Note: the PDK is modified. The flow below ran on IHP SG13G2 with a modified .lib file, in which the cells' delays, pin capacitances and power were randomly rescaled. The results are therefore not those of the original IHP SG13G2. The other PDK files (.lef, .gds, wire RC) are unchanged.

File: src/rtl/i2s_tx.sv
// i2s_tx: Philips I2S master transmitter with a one-entry sample buffer and clock divider.
// Define I2S_TX_RIGHT_DUP_EN to repeat each sample in the right slot; otherwise the right slot is zero.
`default_nettype none

module i2s_tx #(
   parameter int CLK_DIV  = 4,
   parameter int SLOT_W   = 32,
   parameter int SAMPLE_W = 18
) (
   input  logic                clk,
   input  logic                rst_n,
   input  logic [SAMPLE_W-1:0] sample_data,
   input  logic                sample_valid,
   output logic                sample_ready,
   output logic                underrun,
   output logic                BCLK,
   output logic                LRCLK,
   output logic                DOUT
);

   localparam int D_W = (CLK_DIV > 1) ? $clog2(CLK_DIV) : 1;
   localparam int K_W = $clog2(2 * SLOT_W);

   localparam logic [D_W-1:0] DIV_LAST = D_W'(CLK_DIV - 1);
   localparam logic [K_W-1:0] K_LAST   = K_W'(2 * SLOT_W - 1);
   localparam logic [K_W-1:0] K_SLOT   = K_W'(SLOT_W);
   localparam logic [K_W-1:0] J_SAMP   = K_W'(SAMPLE_W);

   logic [D_W-1:0]      div_cnt;
   logic [K_W-1:0]      k;
   logic [K_W-1:0]      k_next;
   logic [K_W-1:0]      k_next2;
   logic [K_W-1:0]      slot_j;
   logic [SAMPLE_W-1:0] shreg;
   logic [SAMPLE_W-1:0] buf_data;
   logic [SAMPLE_W-1:0] load_word;
   logic [SAMPLE_W-1:0] right_word;
   logic                buf_empty;
   logic                fall_evt;
   logic                wrap;
   logic                xfer;

   always_comb begin
      fall_evt  = (div_cnt == DIV_LAST) && BCLK;
      k_next    = (k == K_LAST) ? '0 : k + K_W'(1);
      k_next2   = (k_next == K_LAST) ? '0 : k_next + K_W'(1);
      slot_j    = (k_next < K_SLOT) ? k_next : k_next - K_SLOT;
      wrap      = fall_evt && (k_next == '0);
      load_word = buf_empty ? '0 : buf_data;
      xfer      = sample_valid && buf_empty;
   end

   assign sample_ready = buf_empty;

   always_ff @(posedge clk or negedge rst_n) begin
      if (!rst_n) begin
         div_cnt <= '0;
         BCLK    <= 1'b0;
      end else if (div_cnt == DIV_LAST) begin
         div_cnt <= '0;
         BCLK    <= ~BCLK;
      end else begin
         div_cnt <= div_cnt + D_W'(1);
      end
   end

   // A write coinciding with a frame load sees the pre-edge (empty) state, so the load underruns.
   always_ff @(posedge clk or negedge rst_n) begin
      if (!rst_n) begin
         buf_empty <= 1'b1;
         buf_data  <= '0;
         underrun  <= 1'b0;
      end else begin
         underrun <= wrap && buf_empty;
         if (xfer) begin
            buf_empty <= 1'b0;
            buf_data  <= sample_data;
         end else if (wrap) begin
            buf_empty <= 1'b1;
         end
      end
   end

`ifdef I2S_TX_RIGHT_DUP_EN
   always_ff @(posedge clk or negedge rst_n) begin
      if (!rst_n) begin
         right_word <= '0;
      end else if (wrap) begin
         right_word <= load_word;
      end
   end
`else
   assign right_word = '0;
`endif

   // LRCLK looks one bit ahead so it changes one BCLK before the slot's MSB.
   always_ff @(posedge clk or negedge rst_n) begin
      if (!rst_n) begin
         k     <= K_LAST;
         LRCLK <= 1'b0;
         DOUT  <= 1'b0;
         shreg <= '0;
      end else if (fall_evt) begin
         k     <= k_next;
         LRCLK <= (k_next2 >= K_SLOT);
         if (k_next == '0) begin
            DOUT  <= load_word[SAMPLE_W-1];
            shreg <= load_word << 1;
         end else if (k_next == K_SLOT) begin
            DOUT  <= right_word[SAMPLE_W-1];
            shreg <= right_word << 1;
         end else if (slot_j < J_SAMP) begin
            DOUT  <= shreg[SAMPLE_W-1];
            shreg <= shreg << 1;
         end else begin
            DOUT  <= 1'b0;
         end
      end
   end

endmodule

`default_nettype wire

File: config.mk
export PLATFORM = ihp-sg13g2
export DESIGN_NAME = i2s_tx
export DESIGN_NICKNAME = d
export VERILOG_FILES = /design/src/rtl/i2s_tx.sv
export SDC_FILE = /design/constraint.sdc
export NUM_CORES = 1
export LEC_CHECK = 0
export ABC_CLOCK_PERIOD_IN_PS = 900
export BUFFER_PORTS_ARGS = -buffer_cell sg13g2_buf_1
export CAP_MARGIN = 20
export CORE_MARGIN = 22
export CORE_UTILIZATION = 30
export CTS_CLUSTER_DIAMETER = 30
export CTS_CLUSTER_SIZE = 4
export DETAILED_ROUTE_END_ITERATION = 10
export LIB_FILES = /design/modified/sg13g2_stdcell_typ_1p20V_25C.lib
export PLACE_DENSITY = 0.54
export SYNTH_ARGS = -nofsm -noshare
export SYNTH_HDL_FRONTEND = slang
export SYNTH_SLANG_ARGS = --single-unit
File: constraint.sdc
create_clock -name clk -period 0.9 [get_ports clk]
set_input_delay 0.045 -clock clk [delete_from_list [all_inputs] [get_ports clk]]
set_output_delay 0.045 -clock clk [all_outputs]
set_load 0.02 [all_outputs]
File: ihp-sg13g2_excerpts/config.mk
# Some lines of ihp-sg13g2/config.mk
# A value set with ?= is a default, which the design's own settings replace.
export DONT_USE_CELLS += \
sg13g2_lgcp_1 \
sg13g2_sighold \
sg13g2_slgcp_1 \
sg13g2_dfrbp_2
export MIN_ROUTING_LAYER    ?= Metal2
export MAX_ROUTING_LAYER    ?= Metal5
File: ihp-sg13g2_excerpts/tech.lef
# Some lines of ihp-sg13g2/lef/sg13g2_tech.lef
LAYER Metal1
  TYPE ROUTING ;
  DIRECTION HORIZONTAL ;
  PITCH 0.42 ;
  WIDTH 0.16 ;
END Metal1
LAYER Metal2
  TYPE ROUTING ;
  DIRECTION VERTICAL ;
  PITCH 0.48 ;
  WIDTH 0.20 ;
END Metal2
LAYER Metal3
  TYPE ROUTING ;
  DIRECTION HORIZONTAL ;
  PITCH 0.42 ;
  WIDTH 0.20 ;
END Metal3
LAYER Metal4
  TYPE ROUTING ;
  DIRECTION VERTICAL ;
  PITCH 0.48 ;
  WIDTH 0.20 ;
END Metal4
LAYER Metal5
  TYPE ROUTING ;
  DIRECTION HORIZONTAL ;
  PITCH 0.42 ;
  WIDTH 0.20 ;
END Metal5
# Some lines of ihp-sg13g2/lef/sg13g2_stdcell.lef
SITE CoreSite
  CLASS CORE ;
  SIZE 0.48 BY 3.78 ;
END CoreSite
File: ihp-sg13g2_excerpts/setRC.tcl
# Some lines of ihp-sg13g2/setRC.tcl
# kohm/um and pF/um, for estimates until the routed wires are extracted.
set_layer_rc -layer Metal2 -resistance 2.53519E-03 -capacitance 1.69121E-04
set_layer_rc -layer Metal3 -resistance 1.54329E-03 -capacitance 1.82832E-04
set_layer_rc -layer Metal4 -resistance 6.31424E-04 -capacitance 1.66454E-04
set_layer_rc -layer Metal5 -resistance 6.84051E-04 -capacitance 8.57431E-05
set_wire_rc -signal -resistance 2.07259E-03 -capacitance 1.73072E-04
set_wire_rc -clock -resistance 2.48603E-03 -capacitance 1.44812E-04
File: ihp-sg13g2_excerpts/modified/cells.lib
/* Modified .lib (not the original IHP SG13G2 values) */
/* An excerpt, not the whole library; the values are the modified ones that the flow read. It holds,
   for a selection of cell families, the type with the most instances after synthesis of the first
   run. Some cells of the worst setup path after synthesis of the first run are included. Delay
   tables are given for some arcs of that path, cut to the rows and columns near its slews and
   loads. Further tables are examples, with their first few index points only. Everything else is
   left out. */
/* /design/modified/sg13g2_stdcell_typ_1p20V_25C.lib (modified) */
library (sg13g2_stdcell_typ_1p20V_25C) {
  delay_model : table_lookup;
  capacitive_load_unit (1,pf);
  leakage_power_unit : "1pW";
  time_unit : "1ns";
  voltage_unit : "1V";
  nom_voltage : 1.2;
  power_lut_template (POWER_7x7ds1) {
    variable_1 : input_transition_time;
    variable_2 : total_output_net_capacitance;
  }
  lu_table_template (TIMING_DELAY_7x7ds1) {
    variable_1 : input_net_transition;
    variable_2 : total_output_net_capacitance;
  }
  power_lut_template (passive_POWER_7x1ds1) {
    variable_1 : input_transition_time;
  }
  cell (sg13g2_a21o_1) {
    area : 12.7008;
    cell_leakage_power : 335.588;
    pin (X) {
      direction : "output";
      function : "((A1*A2)+B1)";
      max_capacitance : 0.3;
      timing () {
        related_pin : "A1";
        timing_sense : positive_unate;
        timing_type : combinational;
        cell_rise (TIMING_DELAY_7x7ds1) {
          index_1 ("0.0186, 0.0966");
          index_2 ("0.001, 0.0234");
          values ( \
            "0.051692, 0.0969344", \
            "0.0746515, 0.119974" \
          );
        }
      }
    }
    pin (A1) {
      direction : "input";
      capacitance : 0.00241865;
    }
    pin (A2) {
      direction : "input";
      capacitance : 0.00249853;
    }
    pin (B1) {
      direction : "input";
      capacitance : 0.00234215;
    }
  }
  cell (sg13g2_and4_1) {
    area : 14.5152;
    cell_leakage_power : 270.398;
    pin (X) {
      direction : "output";
      function : "(A*B*C*D)";
      max_capacitance : 0.3;
      timing () {
        related_pin : "A";
        timing_sense : positive_unate;
        timing_type : combinational;
        cell_rise (TIMING_DELAY_7x7ds1) {
          index_1 ("0.0186, 0.0966, 0.174");
          index_2 ("0.001, 0.0234, 0.039");
          values ( \
            "0.109232, 0.188784, 0.232529", \
            "0.138106, 0.218316, 0.261984", \
            "0.161688, 0.242779, 0.286738" \
          );
        }
      }
    }
    pin (A) {
      direction : "input";
      capacitance : 0.00265414;
    }
    pin (B) {
      direction : "input";
      capacitance : 0.00279528;
    }
    pin (C) {
      direction : "input";
      capacitance : 0.00279013;
    }
    pin (D) {
      direction : "input";
      capacitance : 0.00279905;
    }
  }
  cell (sg13g2_buf_1) {
    area : 7.2576;
    cell_leakage_power : 270.277;
    pin (X) {
      direction : "output";
      function : "A";
      max_capacitance : 0.3;
    }
    pin (A) {
      direction : "input";
      capacitance : 0.00262553;
    }
  }
  cell (sg13g2_buf_4) {
    area : 14.5152;
    pin (X) {
      direction : "output";
      function : "A";
      max_capacitance : 1.2;
      timing () {
        related_pin : "A";
        timing_sense : positive_unate;
        timing_type : combinational;
        cell_fall (TIMING_DELAY_7x7ds1) {
          index_1 ("0.0186, 0.0966, 0.174");
          index_2 ("0.001, 0.0936");
          values ( \
            "0.0562001, 0.113981", \
            "0.0898606, 0.14855", \
            "0.112073, 0.172639" \
          );
        }
      }
    }
    pin (A) {
      direction : "input";
      capacitance : 0.00429449;
    }
  }
  cell (sg13g2_buf_8) {
    area : 23.5872;
    pin (X) {
      direction : "output";
      function : "A";
      max_capacitance : 2.4;
      timing () {
        related_pin : "A";
        timing_sense : positive_unate;
        timing_type : combinational;
        cell_fall (TIMING_DELAY_7x7ds1) {
          index_1 ("0.0186, 0.0966");
          index_2 ("0.001, 0.1872");
          values ( \
            "0.0567367, 0.115726", \
            "0.0901782, 0.150256" \
          );
        }
      }
    }
    pin (A) {
      direction : "input";
      capacitance : 0.0099363;
    }
  }
  cell (sg13g2_dfrbpq_1) {
    area : 48.9888;
    cell_leakage_power : 1097.61;
    pin (Q) {
      direction : "output";
      function : "IQ";
      max_capacitance : 0.3;
      timing () {
        related_pin : "CLK";
        timing_sense : non_unate;
        timing_type : rising_edge;
        cell_fall (TIMING_DELAY_7x7ds1) {
          index_1 ("0.0186, 0.0966");
          index_2 ("0.001, 0.0234, 0.039");
          values ( \
            "0.120342, 0.163112, 0.19011", \
            "0.149677, 0.192545, 0.21965" \
          );
        }
      }
    }
    pin (CLK) {
      direction : "input";
      capacitance : 0.00360058;
      internal_power () {
        rise_power (passive_POWER_7x1ds1) {
          index_1 ("0.0186, 0.0966");
          values ( \
            "0.00938978, 0.00906142" \
          );
        }
      }
    }
    pin (D) {
      direction : "input";
      capacitance : 0.00184551;
    }
    pin (RESET_B) {
      direction : "input";
      capacitance : 0.00661266;
    }
    ff (IQ,IQN) {
      clear : "RESET_B'";
      clocked_on : "CLK";
      next_state : "D";
    }
  }
  cell (sg13g2_inv_1) {
    area : 5.4432;
    cell_leakage_power : 80.6441;
    pin (Y) {
      direction : "output";
      function : "!(A)";
      max_capacitance : 0.3;
      timing () {
        related_pin : "A";
        timing_sense : negative_unate;
        timing_type : combinational;
        cell_rise (TIMING_DELAY_7x7ds1) {
          index_1 ("0.0186, 0.0966");
          index_2 ("0.001, 0.0234, 0.039");
          values ( \
            "0.0135727, 0.056032, 0.0845704", \
            "0.02629, 0.0840701, 0.113746" \
          );
        }
      }
    }
    pin (A) {
      direction : "input";
      capacitance : 0.00298215;
    }
  }
  cell (sg13g2_mux2_1) {
    area : 18.144;
    cell_leakage_power : 618.311;
    pin (X) {
      direction : "output";
      function : "(!S*A0)+(S*A1)";
      max_capacitance : 0.3;
      timing () {
        related_pin : "A1";
        timing_sense : positive_unate;
        timing_type : combinational;
        cell_rise (TIMING_DELAY_7x7ds1) {
          index_1 ("0.0186, 0.0966, 0.174");
          index_2 ("0.001, 0.0234, 0.039");
          values ( \
            "0.0495647, 0.0986119, 0.12785", \
            "0.0716096, 0.121753, 0.151096", \
            "0.0863905, 0.138226, 0.167661" \
          );
        }
      }
      internal_power () {
        related_pin : "S";
        rise_power (POWER_7x7ds1) {
          index_1 ("0.0186, 0.0966");
          index_2 ("0.001, 0.0234");
          values ( \
            "0.00989368, 0.0103085", \
            "0.00979412, 0.0101879" \
          );
        }
      }
    }
    pin (A0) {
      direction : "input";
      capacitance : 0.00342008;
    }
    pin (A1) {
      direction : "input";
      capacitance : 0.00354807;
    }
    pin (S) {
      direction : "input";
      capacitance : 0.00621188;
    }
  }
  cell (sg13g2_nand2_1) {
    area : 7.2576;
    cell_leakage_power : 160.054;
    pin (Y) {
      direction : "output";
      function : "!(A*B)";
      max_capacitance : 0.3;
      timing () {
        related_pin : "A";
        timing_sense : negative_unate;
        timing_type : combinational;
        cell_rise (TIMING_DELAY_7x7ds1) {
          index_1 ("0.0186, 0.0966, 0.174");
          index_2 ("0.001, 0.0234, 0.039");
          values ( \
            "0.0213549, 0.0816487, 0.12229", \
            "0.0410833, 0.121742, 0.163834", \
            "0.0509285, 0.15351, 0.200628" \
          );
        }
      }
    }
    pin (A) {
      direction : "input";
      capacitance : 0.00323224;
    }
    pin (B) {
      direction : "input";
      capacitance : 0.00333549;
    }
  }
  cell (sg13g2_nor2_1) {
    area : 7.2576;
    cell_leakage_power : 102.825;
    pin (Y) {
      direction : "output";
      function : "!(A+B)";
      max_capacitance : 0.3;
      timing () {
        related_pin : "A";
        timing_sense : negative_unate;
        timing_type : combinational;
        cell_rise (TIMING_DELAY_7x7ds1) {
          index_1 ("0.0186, 0.0966");
          index_2 ("0.001, 0.0234");
          values ( \
            "0.0260077, 0.107209", \
            "0.0406786, 0.126505" \
          );
        }
      }
    }
    pin (A) {
      direction : "input";
      capacitance : 0.00294946;
    }
    pin (B) {
      direction : "input";
      capacitance : 0.00283149;
    }
  }
  cell (sg13g2_o21ai_1) {
    area : 9.072;
    cell_leakage_power : 189.96;
    pin (Y) {
      direction : "output";
      function : "!((A1+A2)*B1)";
      max_capacitance : 0.3;
      timing () {
        related_pin : "A2";
        timing_sense : negative_unate;
        timing_type : combinational;
        cell_rise (TIMING_DELAY_7x7ds1) {
          index_1 ("0.0186, 0.0966");
          index_2 ("0.001, 0.0234, 0.039");
          values ( \
            "0.0590686, 0.218528, 0.326973", \
            "0.0887764, 0.254512, 0.363313" \
          );
        }
      }
      internal_power () {
        related_pin : "B1";
        rise_power (POWER_7x7ds1) {
          index_1 ("0.0186, 0.0966, 0.174");
          index_2 ("0.001, 0.0234");
          values ( \
            "0.00122556, 0.00159721", \
            "0.00111457, 0.0014264", \
            "0.00122187, 0.00132172" \
          );
        }
      }
    }
    pin (A1) {
      direction : "input";
      capacitance : 0.00337155;
    }
    pin (A2) {
      direction : "input";
      capacitance : 0.0033406;
    }
    pin (B1) {
      direction : "input";
      capacitance : 0.00320963;
    }
  }
  cell (sg13g2_or3_1) {
    area : 12.7008;
    cell_leakage_power : 167.035;
    pin (X) {
      direction : "output";
      function : "(A+B+C)";
      max_capacitance : 0.3;
    }
    pin (A) {
      direction : "input";
      capacitance : 0.00233481;
    }
    pin (B) {
      direction : "input";
      capacitance : 0.00227487;
    }
    pin (C) {
      direction : "input";
      capacitance : 0.00216277;
    }
  }
  cell (sg13g2_or4_1) {
    area : 14.5152;
    pin (X) {
      direction : "output";
      function : "(A+B+C+D)";
      max_capacitance : 0.3;
      timing () {
        related_pin : "C";
        timing_sense : positive_unate;
        timing_type : combinational;
        cell_fall (TIMING_DELAY_7x7ds1) {
          index_1 ("0.0186, 0.0966");
          index_2 ("0.001, 0.0234");
          values ( \
            "0.129666, 0.197244", \
            "0.149655, 0.217732" \
          );
        }
      }
    }
    pin (A) {
      direction : "input";
      capacitance : 0.00232906;
    }
    pin (B) {
      direction : "input";
      capacitance : 0.00224744;
    }
    pin (C) {
      direction : "input";
      capacitance : 0.00221795;
    }
    pin (D) {
      direction : "input";
      capacitance : 0.00214406;
    }
  }
  cell (sg13g2_xor2_1) {
    area : 14.5152;
    cell_leakage_power : 423.231;
    pin (X) {
      direction : "output";
      function : "(A^B)";
      max_capacitance : 0.3;
      timing () {
        related_pin : "A";
        timing_sense : non_unate;
        timing_type : combinational;
        cell_rise (TIMING_DELAY_7x7ds1) {
          index_1 ("0.0186, 0.0966");
          index_2 ("0.001, 0.0234");
          values ( \
            "0.0587262, 0.190667", \
            "0.0873396, 0.223767" \
          );
        }
      }
    }
    pin (A) {
      direction : "input";
      capacitance : 0.00499838;
    }
    pin (B) {
      direction : "input";
      capacitance : 0.00446798;
    }
  }
}
The following results are with the modified .lib, not the original.
[Use of the excerpt's cells after synthesis of the first run]
Cells by type
  o21ai_1: count 54, total area 489.9 sq um
  dfrbpq_1: count 48, total area 2351.5 sq um
  nand2_1: count 21, total area 152.4 sq um
  inv_1: count 20, total area 108.9 sq um
  mux2_1: count 17, total area 308.4 sq um
  buf_1: count 7, total area 50.8 sq um
  xor2_1: count 5, total area 72.6 sq um
  nor2_1: count 5, total area 36.3 sq um
  or3_1: count 3, total area 38.1 sq um
  buf_8: count 2, total area 47.2 sq um
  and4_1: count 1, total area 14.5 sq um
  buf_4: count 1, total area 14.5 sq um
  or4_1: count 1, total area 14.5 sq um
  a21o_1: count 1, total area 12.7 sq um
  other types (9): count 18, total area 176.0 sq um
  all cells: count 204, total area 3888.3 sq um

[Worst setup path after synthesis of the first run, arc by arc]
No wires, ideal clock.
Launch
  path kind: register -> register
  launch clock arrival: 0.0000 ns
Arcs
  dfrbpq_1: timing arc CLK -> Q, transitions rise -> fall, input transition 0.0000 ns, output load 0.0160 pF, cell delay 0.1419 ns, output arrival 0.1419 ns
  or2_1: timing arc A -> X, transitions fall -> fall, input transition 0.0448 ns, output load 0.0026 pF, cell delay 0.0836 ns, output arrival 0.2255 ns
  buf_1: timing arc A -> X, transitions fall -> fall, input transition 0.0212 ns, output load 0.0078 pF, cell delay 0.0634 ns, output arrival 0.2889 ns
  or4_1: timing arc C -> X, transitions fall -> fall, input transition 0.0307 ns, output load 0.0041 pF, cell delay 0.1422 ns, output arrival 0.4311 ns
  buf_4: timing arc A -> X, transitions fall -> fall, input transition 0.0356 ns, output load 0.0350 pF, cell delay 0.0848 ns, output arrival 0.5159 ns
  buf_8: timing arc A -> X, transitions fall -> fall, input transition 0.0374 ns, output load 0.0307 pF, cell delay 0.0743 ns, output arrival 0.5902 ns
  o21ai_1: timing arc A2 -> Y, transitions fall -> rise, input transition 0.0249 ns, output load 0.0036 pF, cell delay 0.0800 ns, output arrival 0.6702 ns
  mux2_1: timing arc A1 -> X, transitions rise -> rise, input transition 0.0738 ns, output load 0.0018 pF, cell delay 0.0670 ns, output arrival 0.7372 ns
At the end point
  arrival: 0.7372 ns
  data required time: 0.8098 ns
  setup slack: 0.0726 ns

The following results are with the modified .lib, not the original.
==> flow_summary.toml, run 1 <==
[run_status]
status = "completed"

[sta]
clock.fmax_mhz = 1178
setup_violations = 0
slew_headroom = 0.9044
tns_ns = 0
post-route-period-util = 0.9435
slew_violations = 0
clock_skew_ns = 0.004301
worst_pin_slew_ns = 0.2398
min_period_ns = 0.8492
drv_fanout = 0
rsz0062_at_grt = "yes"
hold_violations = 0

[grt]
gr-usage-all-layers = 0.03633
grt_pass1_vias = 1717
grt_pass1_wl_um = 10030
grt_max_degree = 9
antenna_found_initial = 0
overflow = 0

[detailed_routing]
vias = 1522
dr.first_iter.drc_count = 39
dr.pass1.iters = 4
drtAntennaViolNets = 0
wl_per_cell_um = 22.43
drt-total-wl_um = 6124
viasPerCell = 5.575
drc_errors = 0

[setup_path]
critPathBufInv = 1
cp_max_fo = 5
cp-start-kind = "flop"
path_class = "flop to flop"
cp-end-kind = "flop"
cp.arrival_ns = 0.97
slowest_delay_ns = 0.17
worstPathRequired_ns = 1.02
critPathSlowestCell = "or4_1"
crit_family = "simple AND/OR/NAND/NOR gates"
cp_cell_sequence = "or3_1 -> or4_1 -> buf_2 -> o21ai_1 -> mux2_1"

[synthesis]
synth.distinct_cells = 23
synthTopCellsByCount = "o21ai_1, dfrbpq_1, nand2_1"
synth_area_leaders = "dfrbpq_1, o21ai_1, mux2_1"
avgSynthCellArea_sq_um = 19.06
syn-num-nets = 225
syn_inst = 204
synth.top_cell.area_share = 0.6048
synth.most_common_cell = "o21ai_1"
synth-seq-area-share = 0.6048
yosysWarnings = 1
synth_top_cell_by_area = "dfrbpq_1"
yosys_most_used_dff = "dfrbpq_1"
mappedNetlistArea_sq_mm = 0.003888
ys_ff_latch = 48

[finish]
areaGrowthSynthToFinish_pct = 20.07
fill_cells = 797
seqCellArea_sq_mm = 0.002359
drive_above_1_share = 0.09158
layout.nets = 296
multi_input_area_sq_mm = 0.001279
antenna_cells = 0

[placement]
gp_congestion = 0.4801
dp_hpwl_um = 4565
io_buffer_count = 25

[floorplan]
dieArea_sq_mm = 0.02492
row_count = 29
die_h_um = 157.8
start_util = 0.3118
core_sq_mm = 0.01247
pin_count = 26
die_x_um = 157.8
taps = 0

[hold_path]
min_path_type = "primary input to flop"

[power]
leakage_nw = 944.5
peakVddDrop_v = 0.006470
p_per_area_mw_per_mm2 = 945.3
total_power_w = 0.004413

[clock_tree]
cts.sinks = 48
htree_levels = 3
clk_pin_slew_ns = 0.04
cts_tree = "done"
numCtsBuffers = 9
root_buffer = "buf_4"
clk_path_buf_depth = 2
clk_latency_ns = 0.21

[run]
maxCapViolations = 0
## cells by family after synthesis
logic type             after synthesis  share of synthesized area
AO/OA/AOI/OAI                       55                     0.1293
buffers and inverters               34                    0.06626
XOR/XNOR                             7                    0.02613
multiplexers                        17                    0.07933
AND/OR/NAND/NOR                     43                    0.09426
flip-flops                          48                     0.6048
## where the power goes
part / internal, W / total (W) / switching (W)
registers: 0.00297 / 0.00306 / 0.0000884
clock network: 0.000300 / 0.000812 / 0.000512
logic: 0.000229 / 0.000541 / 0.000312
## layout by cell type (no fill, tap or decap), drive strengths merged, types with 4 or more instances in the layout
cell	instances
mux2	17
dlygate4sd3	18
nor2	5
nand2	21
xor2	5
buf	65
inv	20
nor3	4
dfrbpq	48
o21ai	54
## tightest hold or removal path: stages
cell and delay [ns]:
buf_1 0.04, nor2b_1 0.04, buf_1 0.10, a21o_1 0.06
## state kept, by name, summed over array words and instances (netlist names)
register / cells
BCLK: 1
DOUT: 1
LRCLK: 1
buf_data: 18
div_cnt: 2
k: 6
sample_ready: 1
shreg: 17
underrun: 1
## path summary, 6_finish.rpt
check / startpoint / endpoint / slack [ns] / depth (start not counted)
worst max-delay path: k[2]$_DFFE_PN1P_ / shreg[16]$_DFFE_PN0P_ / 0.05 / 5
worst min-delay path: sample_valid / sample_ready$_DFFE_PN1P_ / 0.11 / 4
worst max register to register: k[2]$_DFFE_PN1P_ / shreg[16]$_DFFE_PN0P_ / 0.05 / 5
worst min register to register: sample_ready$_DFFE_PN1P_ / underrun$_DFF_PN0_ / 0.21 / 1
max in group asynchronous: rst_n / buf_data[10]$_DFFE_PN0P_ / 0.58 / 2
min in group asynchronous: rst_n / buf_data[4]$_DFFE_PN0P_ / 0.12 / 2
## area by class of cell
| type | instances | share of cell area |
|---|---|---|
| multi-input combinational | 122 | 0.2740 |
| timing repair buffer | 74 | 0.1695 |
| sequential | 48 | 0.5052 |
| clock buffer | 9 | 0.02798 |
| inverter | 20 | 0.02332 |
## metal layers
| layer | track usage | vias up | part of all wire | wire length, um |
|---|---|---|---|---|
| Metal1 | - | 859 | - | - |
| Metal2 | 0.07720 | 661 | 0.51 | 3107 |
| Metal3 | 0.06872 | 2 | 0.49 | 3012 |
| Metal4 | 0 | 0 | 0.00082 | 5 |
| Metal5 | 0 | - | 0 | 0 |
## per-stage QoR
stage | instances | area, sq um | hold slack [ns] | setup WS, ns | util
finish | 273 | 4668 | 0.1069 | 0.05083 | 0.3744
global route | 273 | 4668 | 0.09582 | -0.007113 | 0.3744
CTS | 272 | 4639 | 0.1036 | 0.02532 | 0.3720
detailed placement | 245 | 4215 | 0.1904 | 0.03470 | 0.3380
global placement | 245 | 4215 | 0.1890 | 0.04939 | 0.3380
floorplan | 204 | 3888 | 0.1207 | 0.07258 | -
## what timing repair did
action / CTS / global route
gates resized for setup: 0 / 8
endpoints found under the setup margin: 0 / 16
hold endpoints to repair: 18 / 0
hold buffers: 18 / 0
setup buffers: 0 / 1
Power figures use the tool's default switching activity.
==> run 2, diff against run 1 <==
CELL_PAD_IN_SITES_DETAIL_PLACEMENT = 1   (was unset)
CELL_PAD_IN_SITES_GLOBAL_PLACEMENT = 1   (was unset)
PLACE_DENSITY = 0.62   (was 0.54)
The following results are with the modified .lib, not the original.
==> flow_summary.toml, run 2 (same netlist as run 1, synthesis figures left out) <==
[floorplan]
die_h_um = 157.8
start_util = 0.3118
core_sq_mm = 0.01247
die_x_um = 157.8
pin_count = 26
row_count = 29
dieArea_sq_mm = 0.02492
taps = 0

[power]
total_power_w = 0.004455
power_frac_seq = 0.689
p_comb_frac = 0.128
peakVddDrop_v = 0.004708
leakage_nw = 909.8
p_per_area_mw_per_mm2 = 941.6
p_int_w = 0.003510
swShare = 0.2119
p_clk_frac = 0.184
p_sw_w = 0.0009441

[sta]
rsz0062_at_grt = "yes"
slew_headroom = 0.8995
drv_fanout = 0
setup_violations = 0
worst_pin_slew_ns = 0.2519
min_period_ns = 0.8684
slew_violations = 0
post-route-period-util = 0.9649
hold_violations = 0
tns_ns = 0
clock.fmax_mhz = 1151
fin_hold_ws_ns = 0.1185
clock_skew_ns = 0.005286

[clock_tree]
htree_levels = 3
numCtsBuffers = 9
clk_path_buf_depth = 2
cts_tree = "done"
clk_pin_slew_ns = 0.05
cts.sinks = 48
root_buffer = "buf_4"
clk_latency_ns = 0.22

[placement]
placed_area_sq_mm = 0.004266
io_buffer_count = 25
gp_congestion = 0.4843
dp_hpwl_um = 4973

[detailed_routing]
wl_per_cell_um = 24.54
viasPerCell = 5.662
drtAntennaViolNets = 0
dr.pass1.iters = 4
vias = 1557
drt-total-wl_um = 6748
drc_errors = 0
dr.first_iter.drc_count = 58

[finish]
final_util = 0.3795
top_regs = "buf_data (18), shreg (17), k (6)"
antenna_cells = 0
final_common_cell = "o21ai_1"
areaGrowthSynthToFinish_pct = 21.70
drive_above_1_share = 0.1127
layout_common_cells = "o21ai_1, dfrbpq_1, buf_1"
stdcell_area_sq_mm = 0.004732
layout.nets = 298
regMostFlops = "buf_data"
fill_cells = 854
largest_reg_flops = 18

[grt]
antenna_found_initial = 0
gr-usage-all-layers = 0.04005
overflow = 0
grt_pass1_wl_um = 10850
grt_pass1_vias = 1751
grt_max_degree = 9

[setup_path]
r2r-start = "k[2]$_DFFE_PN1P_"
cp-end-kind = "flop"
slowest_delay_ns = 0.19
crit_start = "k[2]$_DFFE_PN1P_"
cp_max_fo = 7
worstPathRequired_ns = 1.03
cp.arrival_ns = 1.00
cp-start-kind = "flop"
critPathSlowestCell = "or4_1"
path_class = "flop to flop"
cp_cell_sequence = "or3_1 -> or4_1 -> buf_4 -> o21ai_1 -> mux2_1"

[hold_path]
hp-start = "sample_valid"
min_path_type = "primary input to flop"

[run_status]
status = "completed"

[run]
maxCapViolations = 0
## run 2: changes by cell type in the layout (fill, tap and decap cells not counted), sizes merged
cell,previous run,this run
buf,65,67
## run 2: worst paths after layout
kind,slack (ns),depth (start not counted),end
worst max-delay path,0.03,5,shreg[6]$_DFFE_PN0P_
worst min-delay path,0.12,4,buf_data[17]$_DFFE_PN0P_
worst max register to register,0.03,5,shreg[6]$_DFFE_PN0P_
worst min register to register,0.21,1,underrun$_DFF_PN0_
max in group asynchronous,0.47,3,DOUT$_DFFE_PN0P_
min in group asynchronous,0.17,1,shreg[5]$_DFFE_PN0P_
## run 2: metrics by stage
stage,setup slack (ns),std cells
after floorplan,0.07258,204
after detailed placement,0.01229,246
final,0.03156,275
after global placement,0.04385,246
after CTS,0.004768,273
after global routing,-0.0003541,275
## run 2: power groups by stage
stage	registers, W	logic, W	clock network, W
6_report	0.00307	0.000569	0.000818
3_3_place_gp	0.00309	0.000520	0
2_1_floorplan	0.00308	0.000342	0
3_5_place_dp	0.00310	0.000538	0
5_1_grt	0.00310	0.000656	0.000915
4_1_cts	0.00307	0.000581	0.000851
## run 2: final cells by class
class	count	area, sq um	area share
repair buffers	76	852.8	0.1802
flip-flops and latches	48	2357	0.4981
inverters	20	108.9	0.02301
multi-input cells	122	1283	0.2711
clock buffers	9	130.6	0.02761
## run 2: what timing repair did
action                                  4_1_cts  5_1_grt
pin swaps                                     0        3
setup buffers                                 0        2
hold buffers                                 18        0
gates resized for setup                       2        8
endpoints found under the setup margin        3       17
endpoints found under the hold margin        18        0
## run 2: critical path, delay by kind of cell (launching register included)
| family | cells | cell delay, ns |
|---|---|---|
| AND/OR/NAND/NOR | 2 | 0.32 |
| flip-flops | 1 | 0.16 |
| buffers and inverters | 1 | 0.11 |
| AO/OA/AOI/OAI | 1 | 0.11 |
| multiplexers | 1 | 0.08 |
## run 2: routing by layer
metal,GRT usage,wire length (um),part of all wire
Metal5,0,0,0
Metal4,0,36,0.0053
Metal3,0.06786,3070,0.45
Metal2,0.09542,3641,0.54
==> run 3, diff against run 2 <==
CORE_MARGIN = unset   (was 22)
The following results are with the modified .lib, not the original.
==> flow_summary.toml, run 3 (same netlist as run 1, synthesis figures left out) <==
[floorplan]
pin_count = 26
row_count = 29
die_h_um = 148.8
core_sq_mm = 0.01242
taps = 0
die_x_um = 148.8
start_util = 0.3131
dieArea_sq_mm = 0.02215

[detailed_routing]
drt-total-wl_um = 6496
wl_per_cell_um = 23.71
drtAntennaViolNets = 0
viasPerCell = 5.682
dr.first_iter.drc_count = 84
dr.pass1.iters = 4
drc_errors = 0
vias = 1557

[setup_path]
cp.arrival_ns = 0.97
cp-end-kind = "flop"
cp-start-kind = "flop"
crit_start = "k[0]$_DFFE_PN1P_"
worstPathRequired_ns = 1.02
path_class = "flop to flop"
r2r-start = "k[0]$_DFFE_PN1P_"
cp_max_fo = 6
r2r_cells = 5
reg2reg_slack_ns = 0.06

[sta]
drv_fanout = 0
clock.fmax_mhz = 1188
clock_skew_ns = 0.003222
hold_violations = 0
fin_hold_ws_ns = 0.07774
min_period_ns = 0.8414
slew_violations = 0
slew_headroom = 0.9015
rsz0062_at_grt = "yes"
worst_pin_slew_ns = 0.2469
post-route-period-util = 0.9349
finalWorstSetupSlack_ns = 0.05856
setup_violations = 0

[grt]
grt-busiest-layer = "Metal2"
grt_pass1_vias = 1765
antenna_found_initial = 0
use_metal2 = 0.1024
gr-usage-all-layers = 0.04387
grt_pass1_wl_um = 10760
use_metal3 = 0.07584
overflow = 0
use_metal4 = 0
grt_max_degree = 9

[finish]
drive_above_1_share = 0.1022
fill_cells = 865
largest_reg_flops = 18
multi_input_area_sq_mm = 0.001279
final_util = 0.3797
final_common_cell = "o21ai_1"
top_regs = "buf_data (18), shreg (17), k (6)"
regMostFlops = "buf_data"
areaGrowthSynthToFinish_pct = 21.28
antenna_cells = 0
layout.nets = 297
seqCellArea_sq_mm = 0.002353
layout_common_cells = "o21ai_1, dfrbpq_1, buf_1"

[placement]
io_buffer_count = 25
gp_congestion = 0.4595
dp_hpwl_um = 4884
place_ws_ns = 0.03776

[power]
leakage_nw = 901.6
peakVddDrop_v = 0.007581
p_per_area_mw_per_mm2 = 943.0

[run]
maxCapViolations = 0

[clock_tree]
cts_tree = "done"
clk_latency_ns = 0.21
root_buffer = "buf_4"
cts.sinks = 48
clk_path_buf_depth = 2
htree_levels = 3
numCtsBuffers = 9
clk_pin_slew_ns = 0.05

[run_status]
status = "completed"

[hold_path]
min_path_type = "primary input to asynchronous set/reset pin"
## run 3: cell count changes in the layout (fill, tap and decap cells not counted)
cell      delta
nor2_2       -1
nor2_1       +1
buf_2        +2
buf_1        -1
dfrbpq_1     +2
dfrbpq_2     -2
buf_8        +1
buf_4        -3
## run 3: path summary, 6_finish.rpt
check / end
worst min-delay path: buf_data[4]$_DFFE_PN0P_
max in group asynchronous: shreg[17]$_DFFE_PN0P_
worst min register to register: div_cnt[0]$_DFF_PN0_
min in group clk: sample_ready$_DFFE_PN1P_
worst max-delay path: shreg[13]$_DFFE_PN0P_
worst max register to register: shreg[13]$_DFFE_PN0P_
## run 3: cell type report
cell class                 instances  area share
timing repair buffer              75      0.1789
clock buffer                       9     0.02770
multi-input combinational        122      0.2713
sequential                        48      0.4990
inverter                          20     0.02309
## run 3: what timing repair did
item                                   4_1_cts  5_1_grt
setup buffers                                0        1
endpoints found under the hold margin       18        0
resized for setup                            0        6
setup endpoints to repair                    0       18
hold buffers                                18        0
## run 3: power by group
group | total [W] | switching, W | internal (W)
clock | 0.000822 | 0.000521 | 0.000300
combinational | 0.000560 | 0.000319 | 0.000240
sequential | 0.00307 | 0.0000947 | 0.00297
## run 3: per-layer routing
| layer | vias to the layer above | routed length (um) |
|---|---|---|
| Metal1 | 862 | - |
| Metal4 | 0 | 30 |
| Metal3 | 6 | 3093 |
| Metal5 | - | 0 |
| Metal2 | 689 | 3372 |
## run 3: through the flow
| step | power (W) | cells | cell area, sq um | TNS [ns] |
|---|---|---|---|---|
| after global placement | 0.003616 | 246 | 4266 | 0 |
| after floorplan | 0.003420 | 204 | 3888 | 0 |
| final | 0.004447 | 274 | 4716 | 0 |
| after detailed placement | 0.003636 | 246 | 4266 | 0 |
| after global routing | 0.004674 | 274 | 4716 | -0.02102 |
| after CTS | 0.004507 | 273 | 4690 | 0 |
## run 3: worst max-delay path, cell delays in order, from the launching register on
cell and delay (ns):
dfrbpq_1 0.17, or2_1 0.12, or4_1 0.18, buf_4 0.09, o21ai_1 0.10, mux2_1 0.08
